File: config.mk
export PLATFORM = asap7
export DESIGN_NAME = sensor_uart_reporter
export DESIGN_NICKNAME = d
export VERILOG_FILES = /design/src/rtl/weather_pkg.sv /design/src/rtl/uart_tx_byte.sv /design/src/rtl/sensor_uart_reporter.sv
export SDC_FILE = /design/constraint.sdc
export NUM_CORES = 1
export LEC_CHECK = 0
export BUFFER_PORTS_ARGS = -buffer_cell BUFx4_ASAP7_75t_R
export CORE_MARGIN = 1
export CORE_UTILIZATION = 43
export CORNER = TC
export CTS_CLUSTER_DIAMETER = 15
export DETAILED_ROUTE_END_ITERATION = 7
export GPL_TIMING_DRIVEN = 0
export PLACE_DENSITY = 0.68
export SYNTH_ARGS = -nofsm -noshare
export SYNTH_HDL_FRONTEND = slang
export SYNTH_SLANG_ARGS = --single-unit
File: constraint.sdc
# times in ps, capacitances in fF
create_clock -name clk_in -period 460 [get_ports clk_in]
set_clock_uncertainty 5 [all_clocks]
set_input_delay 138 -clock clk_in [delete_from_list [all_inputs] [get_ports clk_in]]
set_output_delay 138 -clock clk_in [all_outputs]
set_load 1 [all_outputs]
File: src/rtl/weather_pkg.sv
// Shared constants, state encodings and the BCD helper for the sensor UART reporter.
// UART_PARITY_EN adds the parity state to the serializer encoding.
package weather_pkg;

   localparam logic [7:0] ASCII_T   = 8'h54;
   localparam logic [7:0] ASCII_EQ  = 8'h3D;
   localparam logic [7:0] ASCII_C   = 8'h43;
   localparam logic [7:0] ASCII_SP  = 8'h20;
   localparam logic [7:0] ASCII_H   = 8'h48;
   localparam logic [7:0] ASCII_PCT = 8'h25;
   localparam logic [7:0] ASCII_CR  = 8'h0D;
   localparam logic [7:0] ASCII_LF  = 8'h0A;
   localparam logic [7:0] ASCII_0   = 8'h30;

   localparam int unsigned FRAME_LEN = 15;

   typedef enum logic [1:0] {StIdle, StConvert, StSend, StDone} seq_state_e;

   typedef enum logic [2:0] {
      TxIdle,
      TxStart,
      TxData,
`ifdef UART_PARITY_EN
      TxParity,
`endif
      TxStop
   } tx_state_e;

   // One double-dabble iteration on {hundreds, tens, units, binary}.
   function automatic logic [19:0] dabble_step(input logic [19:0] v);
      logic [19:0] r;
      r = v;
      for (int i = 0; i < 3; i++) begin
         if (r[8 + 4*i +: 4] >= 4'd5) begin
            r[8 + 4*i +: 4] = r[8 + 4*i +: 4] + 4'd3;
         end
      end
      return {r[18:0], 1'b0};
   endfunction

endpackage

File: src/rtl/uart_tx_byte.sv
// Single-byte UART serializer with load/ready handshake; ready is also high in the last
// stop-bit cycle so a new byte follows with no idle gap. UART_PARITY_EN selects 8E1.
module uart_tx_byte
   import weather_pkg::*;
#(
   parameter int unsigned BIT_CYC = 868
) (
   input  logic       clk_in,
   input  logic       rst_in,
   input  logic       load_in,
   input  logic [7:0] data_in,
   output logic       ready_out,
   output logic       tx_out
);

   localparam int unsigned CNT_W = (BIT_CYC > 1) ? $clog2(BIT_CYC) : 1;
   localparam logic [CNT_W-1:0] RELOAD = CNT_W'(BIT_CYC - 1);

   tx_state_e        state_q, state_d;
   logic [CNT_W-1:0] cnt_q, cnt_d;
   logic [2:0]       bit_q, bit_d;
   logic [7:0]       sh_q, sh_d;
`ifdef UART_PARITY_EN
   logic             par_q, par_d;
`endif

   assign ready_out = (state_q == TxIdle) || ((state_q == TxStop) && (cnt_q == '0));

   always_comb begin
      state_d = state_q;
      cnt_d   = cnt_q;
      bit_d   = bit_q;
      sh_d    = sh_q;
`ifdef UART_PARITY_EN
      par_d   = par_q;
`endif
      tx_out  = 1'b1;
      if (cnt_q != '0) cnt_d = cnt_q - CNT_W'(1);
      unique case (state_q)
         TxIdle: ;
         TxStart: begin
            tx_out = 1'b0;
            if (cnt_q == '0) begin
               state_d = TxData;
               cnt_d   = RELOAD;
               bit_d   = 3'd0;
            end
         end
         TxData: begin
            tx_out = sh_q[0];
            if (cnt_q == '0) begin
               cnt_d = RELOAD;
               sh_d  = {1'b0, sh_q[7:1]};
               if (bit_q == 3'd7) begin
`ifdef UART_PARITY_EN
                  state_d = TxParity;
`else
                  state_d = TxStop;
`endif
               end else begin
                  bit_d = bit_q + 3'd1;
               end
            end
         end
`ifdef UART_PARITY_EN
         TxParity: begin
            tx_out = par_q;
            if (cnt_q == '0) begin
               state_d = TxStop;
               cnt_d   = RELOAD;
            end
         end
`endif
         TxStop: begin
            if (cnt_q == '0) state_d = TxIdle;
         end
         default: state_d = TxIdle;
      endcase
      if (load_in && ready_out) begin
         state_d = TxStart;
         cnt_d   = RELOAD;
         sh_d    = data_in;
`ifdef UART_PARITY_EN
         par_d   = ^data_in;
`endif
      end
   end

   always_ff @(posedge clk_in or posedge rst_in) begin
      if (rst_in) begin
         state_q <= TxIdle;
         cnt_q   <= '0;
         bit_q   <= '0;
         sh_q    <= '0;
`ifdef UART_PARITY_EN
         par_q   <= 1'b0;
`endif
      end else begin
         state_q <= state_d;
         cnt_q   <= cnt_d;
         bit_q   <= bit_d;
         sh_q    <= sh_d;
`ifdef UART_PARITY_EN
         par_q   <= par_d;
`endif
      end
   end

endmodule

File: src/rtl/sensor_uart_reporter.sv
// Captures temperature/humidity on a sample_valid rising edge, converts both to BCD and
// sends "T=dddC H=ddd%\r\n" over UART. UART_PARITY_EN switches framing to 8E1.
module sensor_uart_reporter
   import weather_pkg::*;
#(
   parameter int unsigned CLK_HZ = 100_000_000,
   parameter int unsigned BAUD   = 115200
) (
   input  logic       clk_in,
   input  logic       rst_in,
   input  logic       sample_valid_in,
   input  logic [7:0] temperature_in,
   input  logic [7:0] humidity_in,
   output logic       uart_tx_out,
   output logic       busy_out,
   output logic       frame_done_out
);

   localparam int unsigned BIT_CYC = CLK_HZ / BAUD;

   seq_state_e  state_q, state_d;
   logic        prev_q;
   logic        capture;
   logic [2:0]  cnv_q, cnv_d;
   logic [3:0]  idx_q, idx_d;
   logic [19:0] dd_t_q, dd_t_d, dd_h_q, dd_h_d;
   logic        pend_q, pend_d;
   logic [7:0]  pend_t_q, pend_t_d, pend_h_q, pend_h_d;
   logic        tx_load, tx_ready;
   logic [7:0]  tx_char;

   assign capture = sample_valid_in & ~prev_q;

   // Character for the current index; BCD digits sit in dd_*_q[19:8] once converted.
   always_comb begin
      case (idx_q)
         4'd0:    tx_char = ASCII_T;
         4'd1:    tx_char = ASCII_EQ;
         4'd2:    tx_char = ASCII_0 + {4'd0, dd_t_q[19:16]};
         4'd3:    tx_char = ASCII_0 + {4'd0, dd_t_q[15:12]};
         4'd4:    tx_char = ASCII_0 + {4'd0, dd_t_q[11:8]};
         4'd5:    tx_char = ASCII_C;
         4'd6:    tx_char = ASCII_SP;
         4'd7:    tx_char = ASCII_H;
         4'd8:    tx_char = ASCII_EQ;
         4'd9:    tx_char = ASCII_0 + {4'd0, dd_h_q[19:16]};
         4'd10:   tx_char = ASCII_0 + {4'd0, dd_h_q[15:12]};
         4'd11:   tx_char = ASCII_0 + {4'd0, dd_h_q[11:8]};
         4'd12:   tx_char = ASCII_PCT;
         4'd13:   tx_char = ASCII_CR;
         default: tx_char = ASCII_LF;
      endcase
   end

   always_comb begin
      state_d  = state_q;
      cnv_d    = cnv_q;
      idx_d    = idx_q;
      dd_t_d   = dd_t_q;
      dd_h_d   = dd_h_q;
      pend_d   = pend_q;
      pend_t_d = pend_t_q;
      pend_h_d = pend_h_q;
      tx_load  = 1'b0;
      if (capture && (state_q != StIdle)) begin
         pend_d   = 1'b1;
         pend_t_d = temperature_in;
         pend_h_d = humidity_in;
      end
      unique case (state_q)
         StIdle: begin
            if (capture) begin
               dd_t_d  = {12'd0, temperature_in};
               dd_h_d  = {12'd0, humidity_in};
               cnv_d   = 3'd0;
               idx_d   = 4'd0;
               state_d = StConvert;
            end
         end
         StConvert: begin
            dd_t_d = dabble_step(dd_t_q);
            dd_h_d = dabble_step(dd_h_q);
            cnv_d  = cnv_q + 3'd1;
            // Character 0 is a constant, so it can be handed over during the last shift.
            if (cnv_q == 3'd7) begin
               tx_load = 1'b1;
               idx_d   = 4'd1;
               state_d = StSend;
            end
         end
         StSend: begin
            if (tx_ready) begin
               if (idx_q != 4'(FRAME_LEN)) begin
                  tx_load = 1'b1;
                  idx_d   = idx_q + 4'd1;
               end else begin
                  state_d = StDone;
               end
            end
         end
         StDone: begin
            if (pend_q || capture) begin
               dd_t_d  = {12'd0, capture ? temperature_in : pend_t_q};
               dd_h_d  = {12'd0, capture ? humidity_in : pend_h_q};
               pend_d  = 1'b0;
               cnv_d   = 3'd0;
               idx_d   = 4'd0;
               state_d = StConvert;
            end else begin
               state_d = StIdle;
            end
         end
         default: state_d = StIdle;
      endcase
   end

   assign frame_done_out = (state_q == StDone);
   assign busy_out       = (state_q != StIdle) &&
                           !((state_q == StDone) && !pend_q && !capture);

   always_ff @(posedge clk_in or posedge rst_in) begin
      if (rst_in) begin
         state_q  <= StIdle;
         prev_q   <= 1'b0;
         cnv_q    <= '0;
         idx_q    <= '0;
         dd_t_q   <= '0;
         dd_h_q   <= '0;
         pend_q   <= 1'b0;
         pend_t_q <= '0;
         pend_h_q <= '0;
      end else begin
         state_q  <= state_d;
         prev_q   <= sample_valid_in;
         cnv_q    <= cnv_d;
         idx_q    <= idx_d;
         dd_t_q   <= dd_t_d;
         dd_h_q   <= dd_h_d;
         pend_q   <= pend_d;
         pend_t_q <= pend_t_d;
         pend_h_q <= pend_h_d;
      end
   end

   uart_tx_byte #(
      .BIT_CYC (BIT_CYC)
   ) u_tx (
      .clk_in    (clk_in),
      .rst_in    (rst_in),
      .load_in   (tx_load),
      .data_in   (tx_char),
      .ready_out (tx_ready),
      .tx_out    (uart_tx_out)
   );

endmodule

==> reports/qor.csv, run 1 <==
metric,value,unit
sequential power share,35.6,%
Clock Latency Late Sink,68,ps
Synth area leaders,"DFFASRHQNx1 (42%), OA22x2 (5.5%), NAND2x1 (5.1%)",
die footprint,243,um2
first-pass GRT wire length,2630,um
post-synthesis average cell area,0.144,um2
crit start category,flip-flop,
CTS tree,done,
status,"complete, no violations",
core area,183,um2
gpl congestion,0.557,
largest area contributor in the netlist,DFFASRHQNx1,
worst path arrival time,287,ps
Placement Cell Area,89.1,um2
largest net degree at the start of global routing,40,
number of diodes,0,
DRT iter0 DRCs,220,
dpl hpwl,1160,um
Die Height,15.6,um
Die Span X,15.6,um
commonest cells in the netlist,"DFFASRHQNx1 (89), INVx1 (52), NAND2x1 (46), BUFx2 (42)",
"Seq/Total Area, Yosys",42.4,%
P_int,725,uW
clock-pin slew on the worst setup and hold paths,30,ps
hold_ws,51.0,ps
Setup crit end kind,primary output,
fmax,2320,MHz
Ys Warns,1,
final worst-path cycle share,93.5,%
DRT Pass-1 Iters,4,
switching portion of total power,41.1,%
post-route cell area,91.2,um2
"FF+latch count, synth",89,
crit path max fanout,10,
"Power, Total",1.23,mW
Clk pwr share,11.2,%
Static Leak,61.3,nW
Worst Setup SP,state_q[0]$_DFFE_PP0P_,
post-route antenna net violation count,0,
count of different cell masters after synthesis,41,
Worst Tran Pin Value,125,ps
FP Rows,50,
Synth top area share,42.4,%
Total GRT Usage,8.22,%
Final min period,430,ps
Logic pwr share,53.3,%
vias in the first global route,5244,
setup TNS,0,ps
Root Buffer,BUFx4,
Routed WL,1630,um
Port Buffers,21,
Syn Std Cell Area,79.5,um2
# hold bufs at CTS,0,
Max transition margin,61.0,%
Via Count,5821,
clk buf depth,2,
post_cts resized,0,
data required time of the worst path,317,ps
WL M2,641,um
Switching Power,507,uW
Max H-tree Level,3,
area delta synth->final,14.7,%
RSZ-0062 raised after global routing,no,
Syn Inst Count,552,
"setup slack, reg-to-reg",141,ps
WL/cell,2.09,um
worst r2r dst,dd_h_q[19]$_DFFE_PP0P_,
highest routed layer,M5,
Final Hold Fails,0,
FF-to-FF path depth,8,
Slew Limit Fails,0,
prevailing post-synth register cell,DFFASRHQNx1,
WS Path Type,reg2out,
WL M3,825,um
# setup viols final,0,
nets,693,
Power Density,13500,mW/mm2
gr ovfl total,0,
reg2reg start,state_q[1]$_DFFE_PP0P_,
"count leader, synth",DFFASRHQNx1,
vias per cell,7.47,
worst hold path class,reg2reg,
share of layout cells above drive strength 1,32.4,%
CTS buffer count,9,
TritonCTS sink count,89,
post-CTS setup buffer count,0,
Worst VDD drop,3.11,mV
I/O pins,22,
critical path endpoint,busy_out,
DRC,0,
Initial Utilization,43.5,%
max_cap viols,0,
"FFs w/ async S/R, synth",100,%
M4 WL,130,um
## per-stage QoR
stage	util [%]	worst slack, ps	instances
after floorplan	-	82.8	640
after global placement	48.3	-12.2	761
after detailed placement	48.7	60.0	763
after CTS	49.8	27.3	779
after global routing	49.8	16.6	779
final	49.8	29.7	779
## critical path: stages, from the launching register on
cell and delay (ps):
DFFASRHQNx1 77, BUFx2 44, AOI21x1 29, NAND2x1 16, OA21x2 27, BUFx4 26
## metal layers
metal	GRT usage, %	up-vias
M1	-	2133
M2	20.0	3306
M3	16.5	349
M4	1.40	33
M5	2.24	0
M6	0	0
M7	0	-
## worst min-delay path by stage
stage,startpoint,end,slack (ps),depth (start not counted)
6_report,dd_t_q[3]$_DFFE_PP0P_,dd_t_q[3]$_DFFE_PP0P_,51,1
5_1_grt,dd_t_q[5]$_DFFE_PP0P_,dd_t_q[5]$_DFFE_PP0P_,52,1
4_1_cts,dd_t_q[5]$_DFFE_PP0P_,dd_t_q[5]$_DFFE_PP0P_,51,1
3_5_place_dp,u_tx.bit_q[2]$_DFFE_PP0P_,u_tx.bit_q[2]$_DFFE_PP0P_,53,1
3_3_place_gp,u_tx.bit_q[2]$_DFFE_PP0P_,u_tx.bit_q[2]$_DFFE_PP0P_,51,1
2_1_floorplan,u_tx.bit_q[2]$_DFFE_PP0P_,u_tx.bit_q[2]$_DFFE_PP0P_,49,1
## power by group through the flow
stage | Combinational, mW | Sequential [mW] | Clock (mW)
after floorplan | 0.574 | 0.434 | 0
after global placement | 0.641 | 0.444 | 0
after detailed placement | 0.650 | 0.445 | 0
after CTS | 0.653 | 0.437 | 0.141
after global routing | 0.685 | 0.444 | 0.148
final | 0.656 | 0.438 | 0.138
## state kept, by name, summed over array words and instances, names as in the netlist
name          count
dd_h_q           20
pend_t_q          8
u_tx.sh_q         7
u_tx.cnt_q       10
pend_q            1
idx_q             4
pend_h_q          8
cnv_q             3
dd_t_q           20
prev_q            1
u_tx.state_q      2
state_q           2
u_tx.bit_q        3
## layout by cell type, fill, tap and decap left out, types with 17 or more instances in the layout
| cell | count |
|---|---|
| DFFASRHQNx1 | 89 |
| INVx1 | 51 |
| AO32x1 | 17 |
| OA211x2 | 28 |
| BUFx4 | 30 |
| AO21x1 | 31 |
| OR3x1 | 22 |
| NAND2x1 | 46 |
| TIEHIx1 | 89 |
| OA22x2 | 30 |
| AND2x2 | 17 |
| AOI21x1 | 24 |
| AND3x1 | 19 |
| BUFx2 | 42 |
| OA21x2 | 31 |
## logic make-up after synthesis
logic type	share of synthesized area, %
AO/OA/AOI/OAI	31.2
XOR/XNOR	1.61
buffers and inverters	7.45
flip-flops	42.4
other	0.0550
AND/OR/NAND/NOR	17.2
## final cells by class
class                   count  area [um2]
clock buffers               9       0.919
inverters                  52        2.30
plain buffers              48        3.65
well taps                 100        2.92
clock inverters             7        1.20
repair buffers             23        2.78
fillers                   908        91.8
tie cells                  89        3.89
flip-flops and latches     89        33.7
multi-input cells         362        39.8
No activity file was read; power rests on OpenSTA's default activity.
==> run 2: changes to the inputs <==
--- a/config.mk
+++ b/config.mk
@@ -5,14 +5,14 @@
 export SDC_FILE = /design/constraint.sdc
 export NUM_CORES = 1
 export LEC_CHECK = 0
-export BUFFER_PORTS_ARGS = -buffer_cell BUFx4_ASAP7_75t_R
 export CORE_MARGIN = 1
-export CORE_UTILIZATION = 43
+export CORE_UTILIZATION = 30
 export CORNER = TC
 export CTS_CLUSTER_DIAMETER = 15
 export DETAILED_ROUTE_END_ITERATION = 7
+export DONT_BUFFER_PORTS = 1
 export GPL_TIMING_DRIVEN = 0
-export PLACE_DENSITY = 0.68
+export PLACE_DENSITY = 0.53
 export SYNTH_ARGS = -nofsm -noshare
 export SYNTH_HDL_FRONTEND = slang
 export SYNTH_SLANG_ARGS = --single-unit
==> reports/qor.csv, run 2 (synthesis gave the netlist of run 1 again) <==
metric,value,unit,change
status,"complete, no violations",,
Routed WL,1750,um,+7.2%
FF-to-FF path depth,8,,unchanged
Switching Power,508,uW,+0.34%
Clk pwr share,11.4,%,+0.2 points
Total GRT Usage,6.29,%,-1.9 points
largest net degree at the start of global routing,36,,-10%
hold_ws,42.8,ps,-8.21 ps
worst r2r dst,dd_t_q[19]$_DFFE_PP0P_,,
final worst setup slack,54.6,ps,+24.9 ps
Setup crit end kind,primary output,,
Static Leak,58.6,nW,-4.3%
Max transition margin,66.3,%,+5.3 points
Via Count,5761,,-1.0%
die footprint,334,um2,+37%
pre-CTS WS,92.7,ps,+32.7 ps
post_cts resized,0,,unchanged
# hold bufs at CTS,0,,unchanged
vias per cell,7.42,,-0.65%
CP max-delay cell,DFFASRHQNx1,,
WL/cell,2.26,um,+7.6%
Inst Count DP,760,,-0.39%
WL M2,741,um,+16%
worst hold path class,in2reg,,
final worst-path cycle share,88.1,%,-5.4 points
Worst VDD drop,2.73,mV,-12%
crit start category,flip-flop,,
Worst Tran Pin Value,108,ps,-17.1 ps
"setup slack, reg-to-reg",138,ps,-3 ps
Logic pwr share,52.9,%,-0.4 points
DRC,0,,unchanged
number of diodes,0,,unchanged
gpl congestion,0.528,,-5.2%
WS Path Type,reg2out,,
switching portion of total power,41.5,%,+0.36 points
reg2reg start,state_q[1]$_DFFE_PP0P_,,
max_cap viols,0,,unchanged
data required time of the worst path,317,ps,about the same
largest registers,"dd_h_q (20), dd_t_q (20), u_tx.cnt_q (10)",,
setup TNS,0,ps,unchanged
M4 WL,106,um,-18%
Hold Crit Depth,0,,-1
I/O pins,22,,unchanged
Fillers,1208,,+33%
fmax,2470,MHz,+6.1%
DRT iter0 DRCs,97,,-56%
crit path max fanout,10,,unchanged
clock-pin slew on the worst setup and hold paths,33,ps,+3 ps
P_int,717,uW,-1.1%
post-CTS setup buffer count,0,,unchanged
Final Hold Fails,0,,unchanged
Die Span X,18.3,um,+17%
Layout Cells excl Fill,776,,-0.39%
gr ovfl total,0,,unchanged
Clock Latency Late Sink,68,ps,about the same
Power Density,13700,mW/mm2,+1.3%
vias in the first global route,5161,,-1.6%
worst path cell trace,BUFx2 -> AOI21x1 -> NAND2x1 -> OA21x2,,
first-pass GRT wire length,2770,um,+5.3%
# setup viols final,0,,unchanged
post-route cell area,89.6,um2,-1.8%
share of layout cells above drive strength 1,30.2,%,-2.2 points
dpl hpwl,1240,um,+7.0%
TritonCTS sink count,89,,unchanged
CP max stage delay,77,ps,about the same
Root Buffer,BUFx4,,
Max H-tree Level,3,,unchanged
most frequent cells in the layout,"DFFASRHQNx1 (89), TIEHIx1 (89), INVx1 (51)",,
Initial Utilization,30.8,%,-13 points
"Power, Total",1.23,mW,-0.52%
Port Buffers,0,,-100%
"Endpoint, Worst Hold",prev_q$_DFF_PP0_,,
worst path arrival time,262,ps,-25 ps
CTS buffer count,9,,unchanged
DRT Pass-1 Iters,4,,unchanged
Die Height,18.3,um,+17%
post-route antenna net violation count,0,,unchanged
Placement Cell Area,87.5,um2,-1.8%
Slew Limit Fails,0,,unchanged
WL M3,856,um,+3.8%
clk buf depth,2,,unchanged
CTS tree,done,,
nets,672,,-3.0%
fin util,34.7,%,-15 points
hold_sp,sample_valid_in,,
FP Rows,59,,+18%
sequential power share,35.7,%,about the same
Final min period,405,ps,-24.9 ps
RSZ-0062 raised after global routing,no,,
area delta synth->final,12.7,%,
core area,258,um2,+41%
-- run 2: cell count changes in the layout (fill, tap and decap cells not counted), sizes merged --
cell,before,now
BUF,80,59
-- run 2: worst max-delay path by stage --
stage,start,endpoint,slack [ps],cells after the start
6_report,state_q[0]$_DFFE_PP0P_,busy_out,55,4
2_1_floorplan,rst_in,cnv_q[0]$_DFFE_PP0P_,83,1
4_1_cts,state_q[0]$_DFFE_PP0P_,busy_out,51,4
3_3_place_gp,rst_in,dd_h_q[14]$_DFFE_PP0P_,3,1
3_5_place_dp,sample_valid_in,dd_h_q[11]$_DFFE_PP0P_,93,7
5_1_grt,state_q[0]$_DFFE_PP0P_,busy_out,43,4
-- run 2: final cells by class --
class                   count  area [um2]  share of cell area [%]
clock inverters             7        1.18                    1.32
flip-flops and latches     89        33.7                    37.7
inverters                  52        2.30                    2.57
clock buffers               9       0.919                    1.03
multi-input cells         362        39.8                    44.4
repair buffers              2       0.642                   0.716
well taps                 118        3.44                    3.84
tie cells                  89        3.89                    4.35
plain buffers              48        3.65                    4.07
-- run 2: routing by layer --
layer / part of all wire [%] / track usage (%) / vias up
M3: 49 / 12.2 / 254
M4: 6.1 / 1.30 / 29
M1: - / - / 2091
M2: 42 / 15.4 / 3387
M7: 0 / 0 / -
M5: 2.6 / 1.87 / 0
M6: 0 / 0 / 0
-- run 2: power by group through the flow --
stage	Sequential, mW	Combinational, mW	Clock, mW
after floorplan	0.434	0.574	0
after global placement	0.444	0.638	0
after detailed placement	0.445	0.646	0
after CTS	0.438	0.648	0.143
after global routing	0.444	0.680	0.149
final	0.438	0.648	0.140
-- run 2: worst max-delay path, delay by kind of cell (launching register included) --
family          cells  cell delay [ps]
flops               1               77
compound gates      2               57
buf+inv             1               44
simple gates        1               16
==> run 3: changes to the inputs <==
--- a/config.mk
+++ b/config.mk
@@ -13,6 +13,9 @@
 export DONT_BUFFER_PORTS = 1
 export GPL_TIMING_DRIVEN = 0
 export PLACE_DENSITY = 0.53
+export RECOVER_POWER = 25
 export SYNTH_ARGS = -nofsm -noshare
 export SYNTH_HDL_FRONTEND = slang
+export SYNTH_HIERARCHICAL = 1
+export SYNTH_MINIMUM_KEEP_SIZE = 0
 export SYNTH_SLANG_ARGS = --single-unit
==> reports/qor.csv, run 3 <==
metric,value,unit,change
FP Rows,61,,+3.4%
number of diodes,0,,unchanged
Syn Inst Count,570,,+3.3%
dpl hpwl,1240,um,about the same
WL M3,891,um,+4.1%
post_cts resized,0,,unchanged
prevailing post-synth register cell,DFFASRHQNx1,,
vias in the first global route,5380,,+4.2%
worst r2r dst,u_tx/sh_q[2]$_DFFE_PP0P_,,
setup TNS,0,ps,unchanged
clock-pin slew on the worst setup and hold paths,31,ps,-2 ps
most frequent cells in the layout,"DFFASRHQNx1 (90), TIEHIx1 (90), INVx1 (56)",,
Worst VDD drop,1.69,mV,-38%
Root Buffer,BUFx4,,
Total GRT Usage,6.18,%,-0.11 points
"Endpoint, Worst Hold",prev_q$_DFF_PP0_,,
gpl congestion,0.528,,about the same
CP max stage delay,90,ps,+13 ps
DRT Pass-1 Iters,4,,unchanged
count of different cell masters after synthesis,42,,+2.4%
share of layout cells above drive strength 1,32.4,%,+2.2 points
worst path cell trace,INVx1 -> AND5x2 -> BUFx6f -> OR2x4 -> AND3x1 -> AO21x1 -> BUFx2 -> OA211x2 -> AO31x2,,
CP max-delay cell,DFFASRHQNx1,,
hold_sp,sample_valid_in,,
Placement Cell Area,90.6,um2,+3.6%
Synth top area share,41.3,%,-1.1 points
clk buf depth,2,,unchanged
"FFs w/ async S/R, synth",100,%,unchanged
largest registers,"dd_h_q (20), dd_t_q (20), u_tx/cnt_q (10)",,
"setup slack, reg-to-reg",32,ps,-106 ps
Setup crit end kind,flip-flop,,
RSZ-0062 raised after global routing,no,,
Static Leak,77.9,nW,+33%
Clock Latency Late Sink,71,ps,+3 ps
Final Hold Fails,0,,unchanged
Syn Std Cell Area,82.6,um2,+3.9%
Slew Limit Fails,0,,unchanged
largest area contributor in the netlist,DFFASRHQNx1,,
area delta synth->final,12.0,%,
Final min period,428,ps,+23.0 ps
Power Density,3650,mW/mm2,-73%
DRT iter0 DRCs,200,,+110%
reg2reg start,u_tx/state_q[0]$_DFFE_PP0P_,,
I/O pins,22,,unchanged
core area,272,um2,+5.5%
WL M2,700,um,-5.5%
Via Count,5811,,+0.87%
post-synthesis average cell area,0.145,um2,+0.59%
commonest cells in the netlist,"DFFASRHQNx1 (90), INVx1 (56), NAND2x1 (45), AO21x1 (42), OA211x2 (39)",,
WL/cell,2.17,um,-3.8%
gr ovfl total,0,,unchanged
status,"complete, no violations",,
post-route antenna net violation count,0,,unchanged
# setup viols final,0,,unchanged
worst path arrival time,473,ps,+211 ps
largest net degree at the start of global routing,26,,-28%
FF-to-FF path depth,9,,+1
"FF+latch count, synth",90,,+1.1%
"count leader, synth",DFFASRHQNx1,,
Max H-tree Level,3,,unchanged
M4 WL,121,um,+14%
"Seq/Total Area, Yosys",41.3,%,-1.1 points
fmax,2330,MHz,-5.4%
TritonCTS sink count,90,,+1.1%
max_cap viols,0,,unchanged
final worst-path cycle share,93.1,%,+5.0 points
Ys Warns,33,,+32
worst hold path class,in2reg,,
Die Height,18.6,um,+1.7%
vias per cell,7.28,,-1.9%
Routed WL,1730,um,-1.1%
Initial Utilization,30.3,%,-0.46 points
crit path max fanout,10,,unchanged
Worst Tran Pin Value,242,ps,+134 ps
data required time of the worst path,505,ps,+188 ps
post-CTS setup buffer count,0,,unchanged
CTS buffer count,9,,unchanged
Hold Crit Depth,0,,unchanged
hold_ws,44.7,ps,+1.93 ps
Max transition margin,24.5,%,-42 points
Die Span X,18.6,um,+1.7%
nets,690,,+2.7%
CTS tree,done,,
# hold bufs at CTS,0,,unchanged
Port Buffers,0,,unchanged
first-pass GRT wire length,2780,um,+0.40%
crit start category,flip-flop,,
Synth area leaders,"DFFASRHQNx1 (41%), OA211x2 (5.5%), OA22x2 (5.1%)",,
die footprint,346,um2,+3.4%
WS Path Type,reg2reg,,
post-route cell area,92.5,um2,+3.2%
DRC,0,,unchanged
## run 3: worst max path at each step
stage                                start                       end  cells past startpoint  slack, ps
2_1_floorplan      u_tx/cnt_q[4]$_DFF_PP0_  u_tx/sh_q[0]$_DFFE_PP0P_                     11         70
3_3_place_gp   u_tx/state_q[0]$_DFFE_PP0P_  u_tx/sh_q[0]$_DFFE_PP0P_                      9         43
3_5_place_dp   u_tx/state_q[0]$_DFFE_PP0P_  u_tx/sh_q[0]$_DFFE_PP0P_                      9         41
4_1_cts        u_tx/state_q[0]$_DFFE_PP0P_  u_tx/sh_q[1]$_DFFE_PP0P_                      9         33
5_1_grt        u_tx/state_q[0]$_DFFE_PP0P_  u_tx/sh_q[2]$_DFFE_PP0P_                      9         19
6_report       u_tx/state_q[0]$_DFFE_PP0P_  u_tx/sh_q[2]$_DFFE_PP0P_                      9         32
## run 3: critical path, delay by kind of cell, from the launching register on
kind            cells  cell delay [ps]
simple gates        3              110
flops               1               90
buf+inv             3              109
compound gates      3               91
## run 3: area by class of cell
cell class	instances	area, um2
Buffer	42	3.78
Clock buffer	9	0.919
Clock inverter	7	0.962
Fill cell	1264	180
Inverter	57	2.51
Multi-Input combinational cell	378	42.0
Sequential cell	90	34.1
Tap cell	122	3.56
Tie cell	91	3.98
Timing Repair Buffer	2	0.583
## run 3: cells by family after synthesis
kind of cell | share of synthesized area [%]
compound gates | 32.7
xor+xnor | 1.55
buf+inv | 7.61
flops | 41.3
other cells | 0.159
simple gates | 16.7
## run 3: metal layers
layer | vias up | global-route usage (%) | share of wire, %
M1 | 2153 | - | -
M2 | 3384 | 14.3 | 40
M3 | 257 | 13.0 | 51
M4 | 17 | 1.68 | 7.0
M5 | 0 | 0.970 | 1.0
M6 | 0 | 0 | 0
M7 | - | 0 | 0
## run 3: stage by stage
stage               setup slack [ps]  total power [mW]  util (%)  std cells
floorplan                       70.1             0.198         -        658
global placement                43.4             0.201      33.1        780
detailed placement              40.8             0.203      33.3        782
CTS                             33.2             0.341      34.0        798
global route                    19.3             0.350      34.0        798
finish                          31.5             0.337      34.0        798
## run 3: power breakdown
part / internal, mW / switching, mW
Combinational: 0.0126 / 0.0180
Sequential: 0.163 / 0.00410
Clock: 0.0456 / 0.0944
